### config.mk
export PLATFORM = asap7
export DESIGN_NAME = pipeline_stage_elastic
export DESIGN_NICKNAME = d
export VERILOG_FILES = /design/src/rtl/pipeline_stage_elastic.sv
export SDC_FILE = /design/constraint.sdc
export NUM_CORES = 1
export LEC_CHECK = 0
export BUFFER_PORTS_ARGS = -buffer_cell BUFx2_ASAP7_75t_R
export CELL_PAD_IN_SITES_DETAIL_PLACEMENT = 0
export CELL_PAD_IN_SITES_GLOBAL_PLACEMENT = 1
export CORE_MARGIN = 2
export CORE_UTILIZATION = 30
export CORNER = WC
export CTS_BUF_LIST = BUFx4_ASAP7_75t_R
export DETAILED_ROUTE_END_ITERATION = 12
export MAX_ROUTING_LAYER = M5
export PLACE_DENSITY_LB_ADDON = 0.1
export SKIP_CTS_REPAIR_TIMING = 1
export SLEW_MARGIN = 40
export SYNTH_ARGS = -nofsm -noshare
export SYNTH_HDL_FRONTEND = slang
export SYNTH_SLANG_ARGS = --single-unit
### constraint.sdc
# times in ps, capacitances in fF
create_clock -name clk -period 1192 [get_ports clk]
set_input_delay 59.6 -clock clk [delete_from_list [all_inputs] [get_ports clk]]
set_output_delay 59.6 -clock clk [all_outputs]
set_load 2 [all_outputs]
### src/rtl/pipeline_stage_elastic.sv
// Elastic pipeline register with 2-entry skid; 1-cycle latency, 1 entry/cycle streaming.
// in_ready is registered (!skid_v): accepts one extra entry into skid once main stalls, then deasserts.
module pipeline_stage_elastic #(
  parameter int                DATA_W   = 96,
  parameter int                CTRL_W   = 6,
  parameter int                REG_W    = 5,
  parameter logic [CTRL_W-1:0] NOP_CTRL = '0,
  parameter int                CNT_W    = 16
) (
  input  logic              clk,
  input  logic              rst,
  input  logic              flush,
  input  logic              in_valid,
  output logic              in_ready,
  input  logic [DATA_W-1:0] in_data,
  input  logic [CTRL_W-1:0] in_ctrl,
  input  logic [REG_W-1:0]  in_rd,
  output logic              out_valid,
  input  logic              out_ready,
  output logic [DATA_W-1:0] out_data,
  output logic [CTRL_W-1:0] out_ctrl,
  output logic [REG_W-1:0]  out_rd,
  output logic [CNT_W-1:0]  stall_cnt,
  input  logic              clr_cnt
);

  typedef struct packed {
    logic [DATA_W-1:0] data;
    logic [CTRL_W-1:0] ctrl;
    logic [REG_W-1:0]  rd;
  } entry_t;

  localparam entry_t IDLE_ENTRY = '{data: '0, ctrl: NOP_CTRL, rd: '0};

  logic       main_v;
  logic       skid_v;
  entry_t     main_q;
  entry_t     skid_q;
  entry_t     in_entry;
  logic       in_fire;
  logic       out_fire;
  logic [CNT_W-1:0] cnt_q;

  assign in_entry = '{data: in_data, ctrl: in_ctrl, rd: in_rd};
  assign in_fire  = in_valid & ~skid_v;
  assign out_fire = main_v & out_ready;

  // Main is refilled from skid first so ordering stays FIFO.
  always_ff @(posedge clk) begin
    if (rst || flush) begin
      main_v <= 1'b0;
      skid_v <= 1'b0;
      main_q <= IDLE_ENTRY;
      skid_q <= IDLE_ENTRY;
    end else if (!main_v || out_fire) begin
      if (skid_v) begin
        main_q <= skid_q;
        main_v <= 1'b1;
        skid_v <= 1'b0;
      end else if (in_fire) begin
        main_q <= in_entry;
        main_v <= 1'b1;
      end else begin
        main_q <= IDLE_ENTRY;
        main_v <= 1'b0;
      end
    end else if (in_fire) begin
      skid_q <= in_entry;
      skid_v <= 1'b1;
    end
  end

  always_ff @(posedge clk) begin
    if (rst || clr_cnt) begin
      cnt_q <= '0;
    end else if (main_v && !out_ready && (cnt_q != {CNT_W{1'b1}})) begin
      cnt_q <= cnt_q + 1'b1;
    end
  end

  assign in_ready  = ~skid_v;
  assign out_valid = main_v;
  assign out_data  = main_q.data;
  assign out_ctrl  = main_q.ctrl;
  assign out_rd    = main_q.rd;
  assign stall_cnt = cnt_q;

endmodule

### asap7_excerpts/config.mk
# Excerpt of asap7/config.mk
# The design's config.mk overrides what is set with ?=.
export DONT_USE_CELLS          = *x1p*_ASAP7* *xp*_ASAP7*
export DONT_USE_CELLS          += SDF* ICG*
export IO_PLACER_H             ?= M4
export IO_PLACER_V             ?= M5
export PLACE_DENSITY ?= 0.60
export MIN_ROUTING_LAYER       ?= M2
export MIN_CLK_ROUTING_LAYER   ?= M4
export MAX_ROUTING_LAYER       ?= M7
### asap7_excerpts/tech.lef
# Excerpt of asap7/lef/asap7_tech_1x_201209.lef
LAYER M2
  TYPE ROUTING ;
  DIRECTION HORIZONTAL ;
  WIDTH 0.018 ;
  PITCH 0.045 0.036 ;
END M2
LAYER M3
  TYPE ROUTING ;
  DIRECTION VERTICAL ;
  PITCH 0.036 ;
  WIDTH 0.018 ;
END M3
LAYER M4
  TYPE ROUTING ;
  DIRECTION HORIZONTAL ;
  PITCH 0.048 ;
  WIDTH 0.024 ;
END M4
LAYER M5
  TYPE ROUTING ;
  DIRECTION VERTICAL ;
  PITCH 0.048 ;
  WIDTH 0.024 ;
END M5
LAYER M6
  TYPE ROUTING ;
  DIRECTION HORIZONTAL ;
  PITCH 0.064 ;
  WIDTH 0.032 ;
END M6
LAYER M7
  TYPE ROUTING ;
  DIRECTION VERTICAL ;
  PITCH 0.064 ;
  WIDTH 0.032 ;
  TYPE ROUTING ;
  DIRECTION VERTICAL ;
END M7
# Excerpt of asap7/lef/asap7sc7p5t_28_R_1x_220121a.lef
SITE asap7sc7p5t
  CLASS CORE ;
  SIZE 0.054 BY 0.270 ;
END asap7sc7p5t
### asap7_excerpts/setRC.tcl
# Excerpt of asap7/setRC.tcl
# kohm/um and fF/um, for estimates until the routed wires are extracted.
set_layer_rc -layer M2 -resistance 4.62311E-02 -capacitance 1.84542E-01
set_layer_rc -layer M3 -resistance 3.63251E-02 -capacitance 1.53955E-01
set_layer_rc -layer M4 -resistance 2.03083E-02 -capacitance 1.89434E-01
set_layer_rc -layer M5 -resistance 1.93005E-02 -capacitance 1.71593E-01
set_layer_rc -layer M6 -resistance 1.18619E-02 -capacitance 1.76146E-01
set_layer_rc -layer M7 -resistance 1.25311E-02 -capacitance 1.47030E-01
set_wire_rc -signal -resistance 3.23151E-02 -capacitance 1.73323E-01
set_wire_rc -clock -resistance 5.13971E-02 -capacitance 1.44549E-01
### asap7_excerpts/cells.lib
/* Parts of the Liberty data used for synthesis and timing (excerpt, values as in the source).
   Cells: for some kinds of gate, the type with the most instances after synthesis (run 1). Some
   cells of the worst setup path after layout (run 1) are included. Delay tables are given for some
   arcs of that path. Where several tables fit an arc's edges, the slowest sets its delay; tables
   that set no delay on this path are left out. All files have the units and conditions of the
   first. Everything else is left out. */
/* asap7/lib/NLDM/asap7sc7p5t_AO_RVT_SS_nldm_211120.lib.gz */
library (asap7sc7p5t_AO_RVT_SS_nldm_211120) {
  delay_model : table_lookup;
  capacitive_load_unit (1,ff);
  leakage_power_unit : "1pW";
  time_unit : "1ps";
  voltage_unit : "1V";
  nom_temperature : 100;
  nom_voltage : 0.63;
  operating_conditions (PVT_0P63V_100C) {
    process : 1;
    temperature : 100;
    voltage : 0.63;
  }
  lu_table_template (delay_template_7x7_x1) {
    variable_1 : input_net_transition;
    variable_2 : total_output_net_capacitance;
  }
  cell (AO221x1_ASAP7_75t_R) {
    area : 0.1458;
    pin (Y) {
      direction : output;
      function : "(A1 * A2) + (B1 * B2) + (C)";
      timing () {
        related_pin : "C";
        timing_sense : positive_unate;
        timing_type : combinational;
        when : "(A1 * !A2 * B1 * !B2)";
        cell_fall (delay_template_7x7_x1) {
          index_1 ("5, 10, 20, 40, 80, 160, 320");
          index_2 ("0.72, 1.44, 2.88, 5.76, 11.52, 23.04, 46.08");
          values ( \
            "44.5211, 50.0708, 59.1052, 74.6377, 103.326, 159.32, 270.799", \
            "45.744, 51.2952, 60.3548, 75.8818, 104.581, 160.579, 272.059", \
            "47.9478, 53.4969, 62.5718, 78.1235, 106.804, 162.802, 274.279", \
            "52.3965, 57.9364, 67.005, 82.5627, 111.244, 167.252, 278.733", \
            "60.3718, 66.1051, 75.2431, 90.8903, 119.599, 175.581, 287.059", \
            "71.2987, 77.32, 86.9095, 102.962, 132.137, 188.337, 299.791", \
            "86.3335, 92.8805, 103.001, 119.635, 149.086, 205.603, 317.65" \
          );
        }
      }
    }
    pin (A1) {
      direction : input;
      capacitance : 0.437155;
    }
    pin (A2) {
      direction : input;
      capacitance : 0.404668;
    }
    pin (B1) {
      direction : input;
      capacitance : 0.483656;
    }
    pin (B2) {
      direction : input;
      capacitance : 0.451061;
    }
    pin (C) {
      direction : input;
      capacitance : 0.447895;
    }
  }
}
/* asap7/lib/NLDM/asap7sc7p5t_INVBUF_RVT_SS_nldm_220122.lib.gz */
library (asap7sc7p5t_INVBUF_RVT_SS_nldm_211120) {
  cell (BUFx2_ASAP7_75t_R) {
    area : 0.0729;
    leakage_power () {
      value : 1885.9;
    }
    pin (Y) {
      direction : output;
      function : "A";
    }
    pin (A) {
      direction : input;
      capacitance : 0.5065;
    }
  }
  cell (INVx1_ASAP7_75t_R) {
    area : 0.04374;
    leakage_power () {
      value : 707.158;
    }
    pin (Y) {
      direction : output;
      function : "!A";
    }
    pin (A) {
      direction : input;
      capacitance : 0.578766;
    }
  }
}
/* asap7/lib/NLDM/asap7sc7p5t_SEQ_RVT_SS_nldm_220123.lib */
library (asap7sc7p5t_SEQ_RVT_SS_nldm_220123) {
  cell (DFFHQNx1_ASAP7_75t_R) {
    area : 0.2916;
    leakage_power () {
      value : 3148.24;
    }
    pin (QN) {
      direction : output;
      function : "IQN";
    }
    pin (CLK) {
      direction : input;
      capacitance : 0.446638;
    }
    pin (D) {
      direction : input;
      capacitance : 0.524726;
    }
    ff (IQN,IQNN) {
      clocked_on : "CLK";
      next_state : "!D";
    }
  }
}
/* asap7/lib/NLDM/asap7sc7p5t_SIMPLE_RVT_SS_nldm_211120.lib.gz */
library (asap7sc7p5t_SIMPLE_RVT_SS_nldm_211120) {
  lu_table_template (delay_template_7x7_x1) {
    variable_1 : input_net_transition;
    variable_2 : total_output_net_capacitance;
  }
  cell (NOR2x2_ASAP7_75t_R) {
    area : 0.1458;
    pin (Y) {
      direction : output;
      function : "(!A * !B)";
      timing () {
        related_pin : "A";
        timing_sense : negative_unate;
        timing_type : combinational;
        cell_fall (delay_template_7x7_x1) {
          index_1 ("5, 10, 20, 40, 80, 160, 320");
          index_2 ("1.44, 2.88, 5.76, 11.52, 23.04, 46.08, 92.16");
          values ( \
            "11.87, 15.5269, 22.6704, 36.7496, 64.7385, 120.591, 232.216", \
            "13.6307, 17.3218, 24.4752, 38.583, 66.4719, 122.514, 233.964", \
            "17.3394, 21.0261, 28.1682, 42.2903, 70.3239, 126.044, 237.526", \
            "23.4837, 28.217, 35.8655, 49.7861, 77.8658, 133.561, 245", \
            "32.3433, 38.6908, 49.063, 65.4783, 93.3332, 148.762, 260.024", \
            "44.9581, 53.5705, 68.2918, 90.2638, 124.331, 180.395, 291.219", \
            "63.4885, 75.2719, 95.1089, 125.308, 172.747, 242.665, 354.188" \
          );
        }
      }
    }
    pin (A) {
      direction : input;
      capacitance : 1.81013;
    }
    pin (B) {
      direction : input;
      capacitance : 1.92722;
    }
  }
}
# Word level (Yosys, flattened, before mapping)
# Index checks and enable logic that the tools add are counted.
[word_totals]
ram_bits = 0
mem_count = 0
mem_bits_ro = 0
wordCells = 28
latchBits = 0
regBits = 232
in_bits = 113
[classes]
muxes = 4
eq_ne = 1
n_shift = 0
bitwise = 4
div = 0
add_sub_neg = 1
multipliers = 0
n_reduce_logical = 9
order_cmp = 0
[ops]
columns = ["op", "count"]
rows = [
  ["$mux 107", 2],
  ["$add 16x1->16 const B", 1],
  ["$ne 16x16->1 const B", 1],
  ["$logic_or 1x1->1", 3],
  ["$and 1x1->1", 2],
  ["$logic_and 1x1->1", 2],
  ["$logic_not 1->1", 2],
  ["$mux 1", 2],
  ["$not 1->1", 2],
  ["$reduce_and 2->1", 1],
  ["$reduce_or 2->1", 1],
]

# Depth between registers and ports, before layout
# Gate-level depths: netlist (run 1).
[depth]
ltp_word = 4
depth_mapped = 6

# Worst setup path before layout (run 1)
# No wires, ideal clock.
[synth_timing]
path_kind = "register -> register"
startpoint = "reg cnt_q[5] (netlist: stall_cnt[5])"
endpoint = "reg cnt_q[10] (netlist: stall_cnt[10])"
path_stages_with_launch = 7
setup_time_ps = 26.9
period_less_slack_ps = 417.2
setup_slack_ps = 774.8
n_path_buf = 1
arrival_ps = 390.3
path_cell_list = "DFFHQNx1 -> OR2x4 -> OR4x2 -> OR3x1 -> NAND2x1 -> OA211x2 -> BUFx6f"
[synth_between]
elab_chain_cells = 2
[synth_rtl]
columns = ["item", "line_no", "rtl"]
rows = [
  ["start, declared", "42", "logic [CNT_W-1:0] cnt_q;"],
  ["start signal, assigned", "77", "cnt_q <= cnt_q + 1'b1;"],
  ["branches (longest 2 deep; another with $add 16x1->16)", "--", ""],
]
# Several ways; the timed one is not identified.
# A chain may end at the register's enable or synchronous reset.

# Worst setup path in the final report (run 1)
[layout_timing]
startpoint = "reg main_v (netlist: out_valid)"
endpoint = "reg main_q (netlist bit out_data[25])"
[layout_between]
elab_chain_cells = 2
[layout_rtl]
columns = ["item", "line_no", "rtl"]
rows = [
  ["start, declared", "35", "logic main_v;"],
  ["start signal, assigned", "51", "main_v <= 1'b0;"],
  ["start signal, assigned", "58", "main_v <= 1'b1;"],
  ["start signal, assigned", "62", "main_v <= 1'b1;"],
  ["$and 1x1->1 / $logic_not 1->1 (equally long branches)", "46, 55", ""],
  ["$logic_or 1x1->1 (*)", "55", "end else if (!main_v || out_fire) begin"],
  ["end signal, assigned", "57", "main_q <= skid_q;"],
  ["end signal, assigned", "61", "main_q <= in_entry;"],
  ["end, declared", "37", "entry_t main_q;"],
]
# Mark *: on every way between the ends. The rest lies on a longest branch, timed or not.

# Cells and area after synthesis (run 1), for the excerpt's cell types
[synth_cell_usage]
columns = ["lib_cell", "count", "area_um2"]
rows = [
  ["BUFx2", 311, 22.672],
  ["INVx1", 233, 10.191],
  ["DFFHQNx1", 232, 67.651],
  ["AO221x1", 107, 15.601],
  ["NOR2x2", 1, 0.146],
  ["other types (20)", 392, 41.990],
  ["total", 1276, 158.251],
]

# Cell delays on the worst setup path of the routed design (run 1)
# Loads are pin plus wire capacitance. Wire resistance can move a delay away from a plain table lookup.
[layout_path_start]
path_kind = "register -> register"
launch_clock_arrival_ps = 142.4
[layout_arcs]
columns = ["lib_cell", "pins", "edges", "input_wire_delay_ps", "input_slew_ps", "output_load_fF", "cell_delay_ps", "out_arrival_ps"]
rows = [
  ["DFFHQNx1", "CLK -> QN", "rise -> rise", 0.0, 23.7, 3.68, 101.5, 244.0],
  ["NOR2x2", "A -> Y", "rise -> fall", 0.2, 70.9, 4.30, 40.9, 285.1],
  ["BUFx6f", "A -> Y", "fall -> fall", 0.6, 42.7, 29.48, 55.5, 341.2],
  ["BUFx16f", "A -> Y", "fall -> fall", 2.1, 64.1, 25.54, 52.8, 396.1],
  ["BUFx2", "A -> Y", "fall -> fall", 5.1, 35.4, 10.12, 60.0, 461.2],
  ["BUFx6f", "A -> Y", "fall -> fall", 0.9, 62.1, 9.61, 47.8, 509.9],
  ["BUFx6f", "A -> Y", "fall -> fall", 1.4, 27.3, 8.10, 36.5, 547.8],
  ["AO221x1", "C -> Y", "fall -> fall", 1.3, 22.4, 0.51, 46.8, 595.9],
  ["OA211x2", "B -> Y", "fall -> fall", 0.0, 18.8, 0.55, 53.3, 649.3],
]
[layout_capture]
arrival_ps = 649.3
t_required_ps = 1324.7
setup_slack_ps = 675.4

==> results of run 1 <==
==> kinds of logic (layout without fill, tap and decap cells) <==
kind of cell | Yosys count | count (layout)
AOI/OAI and AO/OA | 366 | 366
DFF | 232 | 232
and+or+nand+nor | 129 | 129
buffers and inverters | 546 | 802
xor gates and xnor gates | 3 | 3
==> registers in the layout (all words and copies together), names as in the netlist <==
signal     cells
stall_cnt     16
skid_q       107
out_data      96
out_ctrl       6
skid_v         1
out_rd         5
out_valid      1
==> worst max-delay path, cell delays in order, from the launching register on <==
cell and delay (ps):
DFFHQNx1 102, NOR2x2 41, BUFx6f 56, BUFx16f 53, BUFx2 60, BUFx6f 48
BUFx6f 37, AO221x1 47, OA211x2 53
==> path summary, 6_finish.rpt <==
check,start,end,slack (ps),depth (start not counted)
min,flush,skid_v,12,3
max,out_valid,out_data[25],675,8
max reg2reg,out_valid,out_data[25],675,8
min reg2reg,stall_cnt[15],stall_cnt[15],108,2
==> power by group <==
group          internal [W]  total [W]  switching (W)
logic             0.0000252  0.0000469      0.0000198
registers          0.000186   0.000188     0.00000125
clock network     0.0000788   0.000147      0.0000676
total              0.000290   0.000382      0.0000887
==> cell usage in the layout, fill, tap and decap left out, types with 5 or more instances in the layout <==
master,count
BUFx2,462
INVx1,232
DFFHQNx1,232
OA211x2,221
AO221x1,107
NAND2x1,85
BUFx4,68
AO21x1,26
BUFx6f,9
OR3x1,8
BUFx16f,8
BUFx5,7
NOR2x1,6
OAI21x1,6
BUFx12f,6
OR4x2,5
OA21x2,5
==> routing by layer <==
metal	vias to the layer above	global-route usage, %	share of wire, %
M7	-	-	0
M6	0	-	0
M5	0	2.59	5.5
M4	200	2.97	9.0
M3	643	11.3	43
M2	6343	14.8	42
M1	4607	-	-
==> through the flow <==
| stage | instance area [um^2] | util, % | setup slack, ps |
|---|---|---|---|
| 6_report | 188 | 36.2 | 675 |
| 5_1_grt | 188 | 36.2 | 657 |
| 4_1_cts | 169 | 32.5 | 675 |
| 3_5_place_dp | 162 | 31.1 | 685 |
| 3_3_place_gp | 159 | 30.6 | 612 |
| 2_1_floorplan | 158 | - | 775 |
==> layout make-up <==
cell class                 count  area, um^2  area share [%]
clock buffer                  67        6.84            3.63
clock inverter                 5       0.321           0.170
inverter                     233        10.2            5.43
multi-input combinational    498        57.4            30.5
sequential                   232        67.7            35.9
tap                          168        4.90            2.60
timing repair buffer         497        40.8            21.7
==> out/summary.txt, run 1 <==
Layout area overhead = 18.9%
Synth async-reset ratio = 0%
Worst-Skew Late Latency = 145 ps
placed insts = 1394
gp weighted congestion = 0.575
Cell variety after synth = 25
Syn Area/Cell = 0.124 um^2
top-count cell post-synth = BUFx2
wire length on M4 = 377 um
Synth area leader = DFFHQNx1
RSZ-0062 raised after global routing = false
Worst Setup End Kind = register
status = complete, no violations
Setup crit start kind = register
Post-Syn Instances = 1276
Final period util = 43.3%
FP Rows = 84
CTS tree = done
share of cells above drive strength 1 = 53.1%
M3 WL = 1.81 mm
clock slew at reported path FFs = 24 ps
max-cap viol count = 0
worst slew pin tran = 205 ps
post-synthesis net count = 1389
routed via count = 11.8k
Pre-antenna DRT Iters = 4
Critical Path AT = 649 ps
htree depth = 2
main combinational cell family by area after synthesis = compound AO/OA/AOI/OAI gates
WL M2 = 1.76 mm
Antenna Violating Nets Remaining = 0
Detailed Route Iter0 Violations = 420
overall power = 0.000382 W
number of global-route vias before repair = 9609
Top-Level Pins = 238
Power Density = 2030 nW/um^2
predominant post-synthesis flop cell = DFFHQNx1
post-synthesis compound-gate area fraction = 28.4%
min Tclk post-route = 517 ps
grt total ovfl = 0
commonest cells in the synthesized netlist = 311 x BUFx2, 233 x INVx1, 232 x DFFHQNx1, 221 x OA211x2, 107 x AO221x1
Total GRT Usage = 8.34%
first-pass GRT wire length = 5.89 mm
number of fill cells in the layout = 2621
post-synthesis cell area = 158 um^2
adder-cell area share of the yosys netlist = 0%
Synth top area share = 42.7%
post-route non-filler standard cell count = 1700
Max Slew Vio Count = 0
DRC = 0
DP HPWL = 2.70 mm
worst hold slack = 11.9 ps
vias per cell = 6.94
synth top area cells = DFFHQNx1 43%, OA211x2 16%, BUFx2 14%, AO221x1 9.9%, INVx1 6.4%
Fmax = 1940 MHz
sequential share of the synthesized area = 42.7%
Nets = 1622
Yosys reg bits = 232
final setup fails = 0
Final TNS setup = 0 ps
area share of xor/xnor cells in the synthesized design = 0.332%
Post-Route Skew = 9.12 ps
Root Driver = BUFx4
Req. time, crit path = 1325 ps
die area = 727 um^2
Wirelength per Cell = 2.46 um
synth warn = 1
worst hold path class = in -> reg
die height = 27.0 um
Critical Path Fanout Max = 37
Crit Path Class = reg -> reg
CTS buffer count = 47
initial core utilization = 30.5%
ANT cells = 0
Slew headroom = 36.0%
Hold Fails Final Rpt = 0
post-synthesis simple-gate area fraction = 7.55%
clk sinks = 232
clock buffer depth = 3
WL final = 4.18 mm
Die Wd = 27.0 um
PortBufs = 237
area of the core = 519 um^2
Max IR drop VDD = 0.000479 V
pin count of the biggest net entering global routing = 69
Leak = 2570 nW
No activity file was read; power rests on OpenSTA's default activity.
==> run 2: changes to the inputs <==
- ABC_AREA: default -> 1
- clock period: 1192 -> 500 ps (I/O delays scaled with it)
==> run 2 against run 1 <==
Net effect:
- the run now ends with negative hold slack unresolved
- clock-buffer cell count fell by 2
- clock power grew 140%
- synthesized cell count down 4.2%
- global-route usage grew 0.36 points
- worst hold slack worse by 76 ps
- critical path depth shrank 5
- register-to-register slack got worse by 620 ps
- die area rose by 3.1%
- sequential share of layout area down 2.9 points
- critical endpoint is now in_ready
- flip-flop and latch count is the same
- sequential power is 140% higher
==> out/summary.txt, run 2 <==
Worst path top cell family by delay = buffers and inverters
overall power = 0.000923 W (+140%)
CTS buffer count = 46 (-2.1%)
synth warn = 1 (unchanged)
Total GRT Usage = 8.70% (+0.36 points)
Final period util = 94.6%
htree depth = 2 (unchanged)
CTS tree = done
Max IR drop VDD = 0.00110 V (+130%)
ANT cells = 0 (unchanged)
routed via count = 12.2k (+3.2%)
FP Rows = 86 (+2.4%)
critical path, cell by cell = BUFx8 -> BUFx16f -> BUFx2
Nets = 1758 (+8.4%)
Wirelength per Cell = 2.39 um (-2.9%)
Syn Area/Cell = 0.134 um^2 (+8.2%)
RSZ-0062 raised after global routing = false
max FFs per register = 107 (unchanged)
Worst-Skew Late Latency = 145 ps (about the same)
DRC = 0 (unchanged)
worst hold path class = in -> reg
Root Driver = BUFx4
post-synthesis cell area = 164 um^2 (+3.7%)
Hold Fails Final Rpt = 31 (+31)
Slew headroom = 42.0% (+6.0 points)
number of global-route vias before repair = 10.4k (+8.2%)
most common cell after layout, fill and taps aside = BUFx2
predominant post-synthesis flop cell = DFFHQNx1
Final WS setup = 26.9 ps (-649 ps)
Detailed Route Iter0 Violations = 178 (-58%)
Clk pwr share = 38.1% (-0.3 points)
top-count cell post-synth = NAND2x1
Synth area leader = DFFHQNx1
clk sinks = 232 (unchanged)
first-pass GRT wire length = 6.32 mm (+7.3%)
HP Start = clr_cnt
synth top area cells = DFFHQNx1 41%, OA211x2 15%, NAND2x1 13%, AOI211x1 11%, BUFx2 7.9%
flop-to-flop setup slack = 52 ps (-623 ps)
Synth top area share = 41.2% (-1.5 points)
Final TNS setup = 0 ps (unchanged)
DP HPWL = 2.74 mm (+1.7%)
grt total ovfl = 0 (unchanged)
post-synthesis net count = 1335 (-3.9%)
number of fill cells in the layout = 2769 (+5.6%)
Post-Route Skew = 8.84 ps (-0.279 ps)
Max Slew Vio Count = 0 (unchanged)
most frequent cells in the layout = 558 x BUFx2, 235 x NAND2x1, 231 x DFFHQNx1
status = finished with violations
P_int = 0.000691 W (+140%)
DP Worst Slack = 59.1 ps (-625 ps)
Critical R2R Launch = out_valid
worst hold slack = -64.1 ps (-75.9 ps)
clock buffer depth = 3 (unchanged)
PortBufs = 237 (unchanged)
Critical Path AT = 448 ps (-201 ps)
share of cells above drive strength 1 = 53.6% (+0.42 points)
max-cap viol count = 0 (unchanged)
Top-Level Pins = 238 (unchanged)
die height = 27.4 um (+1.5%)
Antenna Violating Nets Remaining = 0 (unchanged)
hold depth = 4 (+1)
final setup fails = 0 (unchanged)
Req. time, crit path = 475 ps (-850 ps)
die area = 750 um^2 (+3.1%)
min Tclk post-route = 473 ps
Largest Register = skid_q
crit-path max cell delay = 111 ps (+9 ps)
Setup crit start kind = register
sequential share of the synthesized area = 41.2% (-1.5 points)
Comb pwr share = 13.1% (+0.8 points)
area of the core = 542 um^2 (+4.3%)
P_sw = 0.000229 W (+160%)
Post-Syn Instances = 1222 (-4.2%)
pin count of the biggest net entering global routing = 110 (+59%)
CP bufs+invs = 3 (-2)
RR Endpoint = out_data[86]
violated checks = negative hold slack
gp weighted congestion = 0.561 (-2.4%)
Pre-antenna DRT Iters = 4 (unchanged)
reg2reg path depth = 5 (-3)
WL final = 4.41 mm (+5.5%)
hold-critical path endpoint = stall_cnt[13]
Fmax = 2110 MHz
vias per cell = 6.59 (-5.0%)
Worst Setup End Kind = output pin
Synth async-reset ratio = 0% (unchanged)
Layout area overhead = 24.8%
Leak = 2580 nW (+0.54%)
Crit Path Class = reg -> out
Reg power frac = 48.8% (-0.5 points)
Yosys reg bits = 232 (unchanged)
Cell variety after synth = 24 (-4.0%)
initial core utilization = 30.3% (-0.19 points)
clock slew at reported path FFs = 27 ps (+4 ps)
Critical Path Fanout Max = 40 (+8.1%)
Crit-path slowest cell = DFFHQNx3
Power Density = 4510 nW/um^2 (+120%)
Sw Share = 24.8% (+1.6 points)
commonest cells in the synthesized netlist = 235 x NAND2x1, 232 x DFFHQNx1, 215 x OA211x2, 177 x BUFx2, 135 x INVx1
worst slew pin tran = 185 ps (-19.2 ps)
Die Wd = 27.4 um (+1.5%)
-- run 2: cell count changes after synthesis, sizes merged, moves of 15 or more --
cell    change
AO21       -15
AO221     -107
AOI21      +16
AOI211    +107
BUF       -107
INV        -98
NAND2     +150
NOR2       +25
-- run 2: cell families after synthesis --
| group | after synthesis | synth area share (%) |
|---|---|---|
| AND/OR/NAND/NOR | 287 | 15.5 |
| XOR/XNOR | 4 | 0.391 |
| buffers and inverters | 341 | 13.8 |
| AO/OA/AOI/OAI | 358 | 29.1 |
| flip-flops | 232 | 41.2 |
-- run 2: routing by layer --
metal	up-vias	routed length, um	track usage, %
M5	0	202	2.36
M7	-	0	-
M6	0	0	-
M4	181	359	2.88
M3	505	1970	12.2
M1	4886	-	-
M2	6594	1880	15.4
-- run 2: power groups by stage --
stage | registers, W | clock network (W) | logic, W
finish | 0.000451 | 0.000352 | 0.000121
global route | 0.000451 | 0.000381 | 0.000128
CTS | 0.000451 | 0.000361 | 0.0000975
detailed placement | 0.000466 | 0 | 0.0000970
global placement | 0.000466 | 0 | 0.0000972
floorplan | 0.000465 | 0 | 0.0000670
-- run 2: layout make-up --
type	count	area, um^2	area share (%)
Sequential cell	232	67.7	33.1
Clock inverter	13	0.773	0.377
Inverter	135	6.01	2.93
Multi-Input combinational cell	649	73.8	36.1
Clock buffer	65	6.63	3.24
Timing Repair Buffer	581	44.8	21.9
Tap cell	172	5.02	2.45
-- run 2: worst max path at each step --
stage | slack [ps] | endpoint | start | cells after the start
6_report | 27 | in_ready | skid_v | 3
3_5_place_dp | 59 | out_data[14] | out_valid | 4
4_1_cts | 33 | in_ready | skid_v | 2
2_1_floorplan | 86 | skid_q[5] | skid_v | 8
3_3_place_gp | 46 | out_data[12] | out_valid | 4
5_1_grt | 2 | in_ready | skid_v | 3
-- run 2: metrics by stage --
| step | std cells | area [um^2] | util [%] |
|---|---|---|---|
| 4_1_cts | 1532 | 180 | 33.3 |
| 3_3_place_gp | 1454 | 173 | 31.9 |
| 5_1_grt | 1847 | 205 | 37.8 |
| 3_5_place_dp | 1454 | 173 | 31.9 |
| 2_1_floorplan | 1222 | 164 | - |
| 6_report | 1847 | 205 | 37.8 |
-- run 2: worst min-delay path: stages --
cell	delay (ps)
BUFx2	19
NOR2x1	27
OAI21x1	17
NOR2x1	14
==> run 3: changes to the inputs <==
- CTS_BUF_LIST: BUFx4_ASAP7_75t_R -> BUFx8_ASAP7_75t_R
==> run 3 against run 2 <==
Net effect:
- the run now ends clean
- cell area shrank 2.6%
- sequential share of layout area grew 0.87 points
- clock skew shrank 2.1 ps
- total power grew 5.0%
- register-to-register slack gained 2 ps
- maximum frequency grew 6.1%
- global-route usage is essentially flat
- first-iteration DRC count grew 30%
- clock power grew 12%
- worst hold slack gained 69 ps
- via count shrank 2.4%
- flip-flop and latch count is the same
==> out/summary.txt, run 3 (synthesis results as in run 2) <==
status = complete, no violations
Layout area overhead = 21.6%
Critical Path Fanout Max = 27 (-33%)
final setup fails = 0 (unchanged)
worst slew pin tran = 182 ps (-3.92 ps)
hold depth = 5 (+1)
Total GRT Usage = 8.68% (-0.018 points)
Worst-Skew Late Latency = 116 ps (-29 ps)
initial core utilization = 30.3% (unchanged)
Largest Register = skid_q
Post-Route Skew = 6.75 ps (-2.10 ps)
clock slew at reported path FFs = 23 ps (-5 ps)
Max Slew Vio Count = 0 (unchanged)
most frequent cells in the layout = 474 x BUFx2, 235 x NAND2x1, 231 x DFFHQNx1
worst hold slack = 5.19 ps (+69.2 ps)
worst hold path class = in -> reg
Power Density = 4860 nW/um^2 (+7.7%)
Wirelength per Cell = 2.56 um (+7.3%)
max-cap viol count = 0 (unchanged)
Leak = 2410 nW (-6.6%)
number of global-route vias before repair = 10.3k (-0.70%)
Top-Level Pins = 238 (unchanged)
Nets = 1662 (-5.5%)
die height = 27.4 um (unchanged)
clock buffer depth = 3 (unchanged)
RSZ-0062 raised after global routing = false
wire length on M4 = 360 um (+0.28%)
CTS tree = done
M3 WL = 1.99 mm (+1.3%)
DP HPWL = 2.74 mm (unchanged)
most common cell after layout, fill and taps aside = BUFx2
htree depth = 2 (unchanged)
min Tclk post-route = 446 ps (-27.0 ps)
Detailed Route Iter0 Violations = 232 (+30%)
top layer in use = M5
gp weighted congestion = 0.561 (unchanged)
die area = 750 um^2 (unchanged)
FP Rows = 86 (unchanged)
max FFs per register = 107 (unchanged)
first-pass GRT wire length = 6.32 mm (unchanged)
WL final = 4.46 mm (+1.3%)
Req. time, crit path = 586 ps (+111 ps)
PortBufs = 237 (unchanged)
Final TNS setup = 0 ps (unchanged)
post-route non-filler standard cell count = 1744 (-5.6%)
Slew headroom = 43.3% (+1.2 points)
Critical Path AT = 532 ps (+84 ps)
Setup crit start kind = register
Root Driver = BUFx8
Post-Route Utilization = 36.8% (-0.97 points)
DRC = 0 (unchanged)
overall power = 0.000969 W (+5.0%)
Pre-antenna DRT Iters = 4 (unchanged)
placed insts = 1454 (unchanged)
routed via count = 11.9k (-2.4%)
Final period util = 89.2% (-5.4 points)
Antenna Violating Nets Remaining = 0 (unchanged)
Worst Setup End Kind = register
area of the core = 542 um^2 (unchanged)
pin count of the biggest net entering global routing = 110 (unchanged)
ANT cells = 0 (unchanged)
Crit Path Class = reg -> reg
CTS buffer count = 34 (-26%)
reg2reg path depth = 5 (unchanged)
Fmax = 2240 MHz (+6.1%)
Max IR drop VDD = 0.00132 V (+20%)
vias per cell = 6.81 (+3.3%)
WL M2 = 1.92 mm (+1.9%)
clk sinks = 232 (unchanged)
share of cells above drive strength 1 = 49.7% (-3.9 points)
Hold Fails Final Rpt = 0 (-100%)
grt total ovfl = 0 (unchanged)
Die Wd = 27.4 um (unchanged)
-- run 3: cell types whose count changed in the layout (fill, tap and decap cells not counted), sizes merged --
| cell | before | now |
|---|---|---|
| INV | 148 | 151 |
| BUF | 646 | 540 |
-- run 3: area by class of cell --
cell class | count | area, um^2
Fill cell | 2653 | 342
Clock inverter | 16 | 0.773
Multi-Input combinational cell | 649 | 73.8
Inverter | 135 | 6.01
Timing Repair Buffer | 497 | 38.7
Tap cell | 172 | 5.02
Clock buffer | 43 | 7.52
Sequential cell | 232 | 67.7
-- run 3: worst paths after layout --
path | from | slack, ps | end
hold / removal | in_data[1] | 5 | out_data[1]
hold reg to reg | out_ctrl[1] | 85 | out_ctrl[1]
setup / recovery | out_valid | 54 | out_data[95]
setup reg to reg | out_valid | 54 | out_data[95]
-- run 3: critical path, cell delays in order (launching register included) --
cell      delay (ps)
DFFHQNx1          86
NOR2x1            65
INVx4             64
BUFx2             85
OA211x2           83
AOI211x1          22
-- run 3: metal layers --
| layer | track usage [%] | vias to the layer above |
|---|---|---|
| M6 | - | 0 |
| M2 | 15.5 | 6506 |
| M4 | 2.77 | 173 |
| M5 | 2.25 | 0 |
| M3 | 12.2 | 503 |
| M7 | - | - |
| M1 | - | 4687 |
-- run 3: report_power, final --
group / total [W] / switching (W) / internal [W]
Sequential: 0.000452 / 0.00000576 / 0.000445
Clock: 0.000396 / 0.000164 / 0.000232
Combinational: 0.000121 / 0.0000578 / 0.0000617
Total: 0.000969 / 0.000228 / 0.000739
-- run 3: metrics by stage --
stage | setup WS (ps) | cell area, um^2
finish | 53.9 | 199
floorplan | 85.5 | 164
global route | 32.3 | 199
CTS | 47.1 | 181
detailed placement | 59.1 | 173
global placement | 45.6 | 173
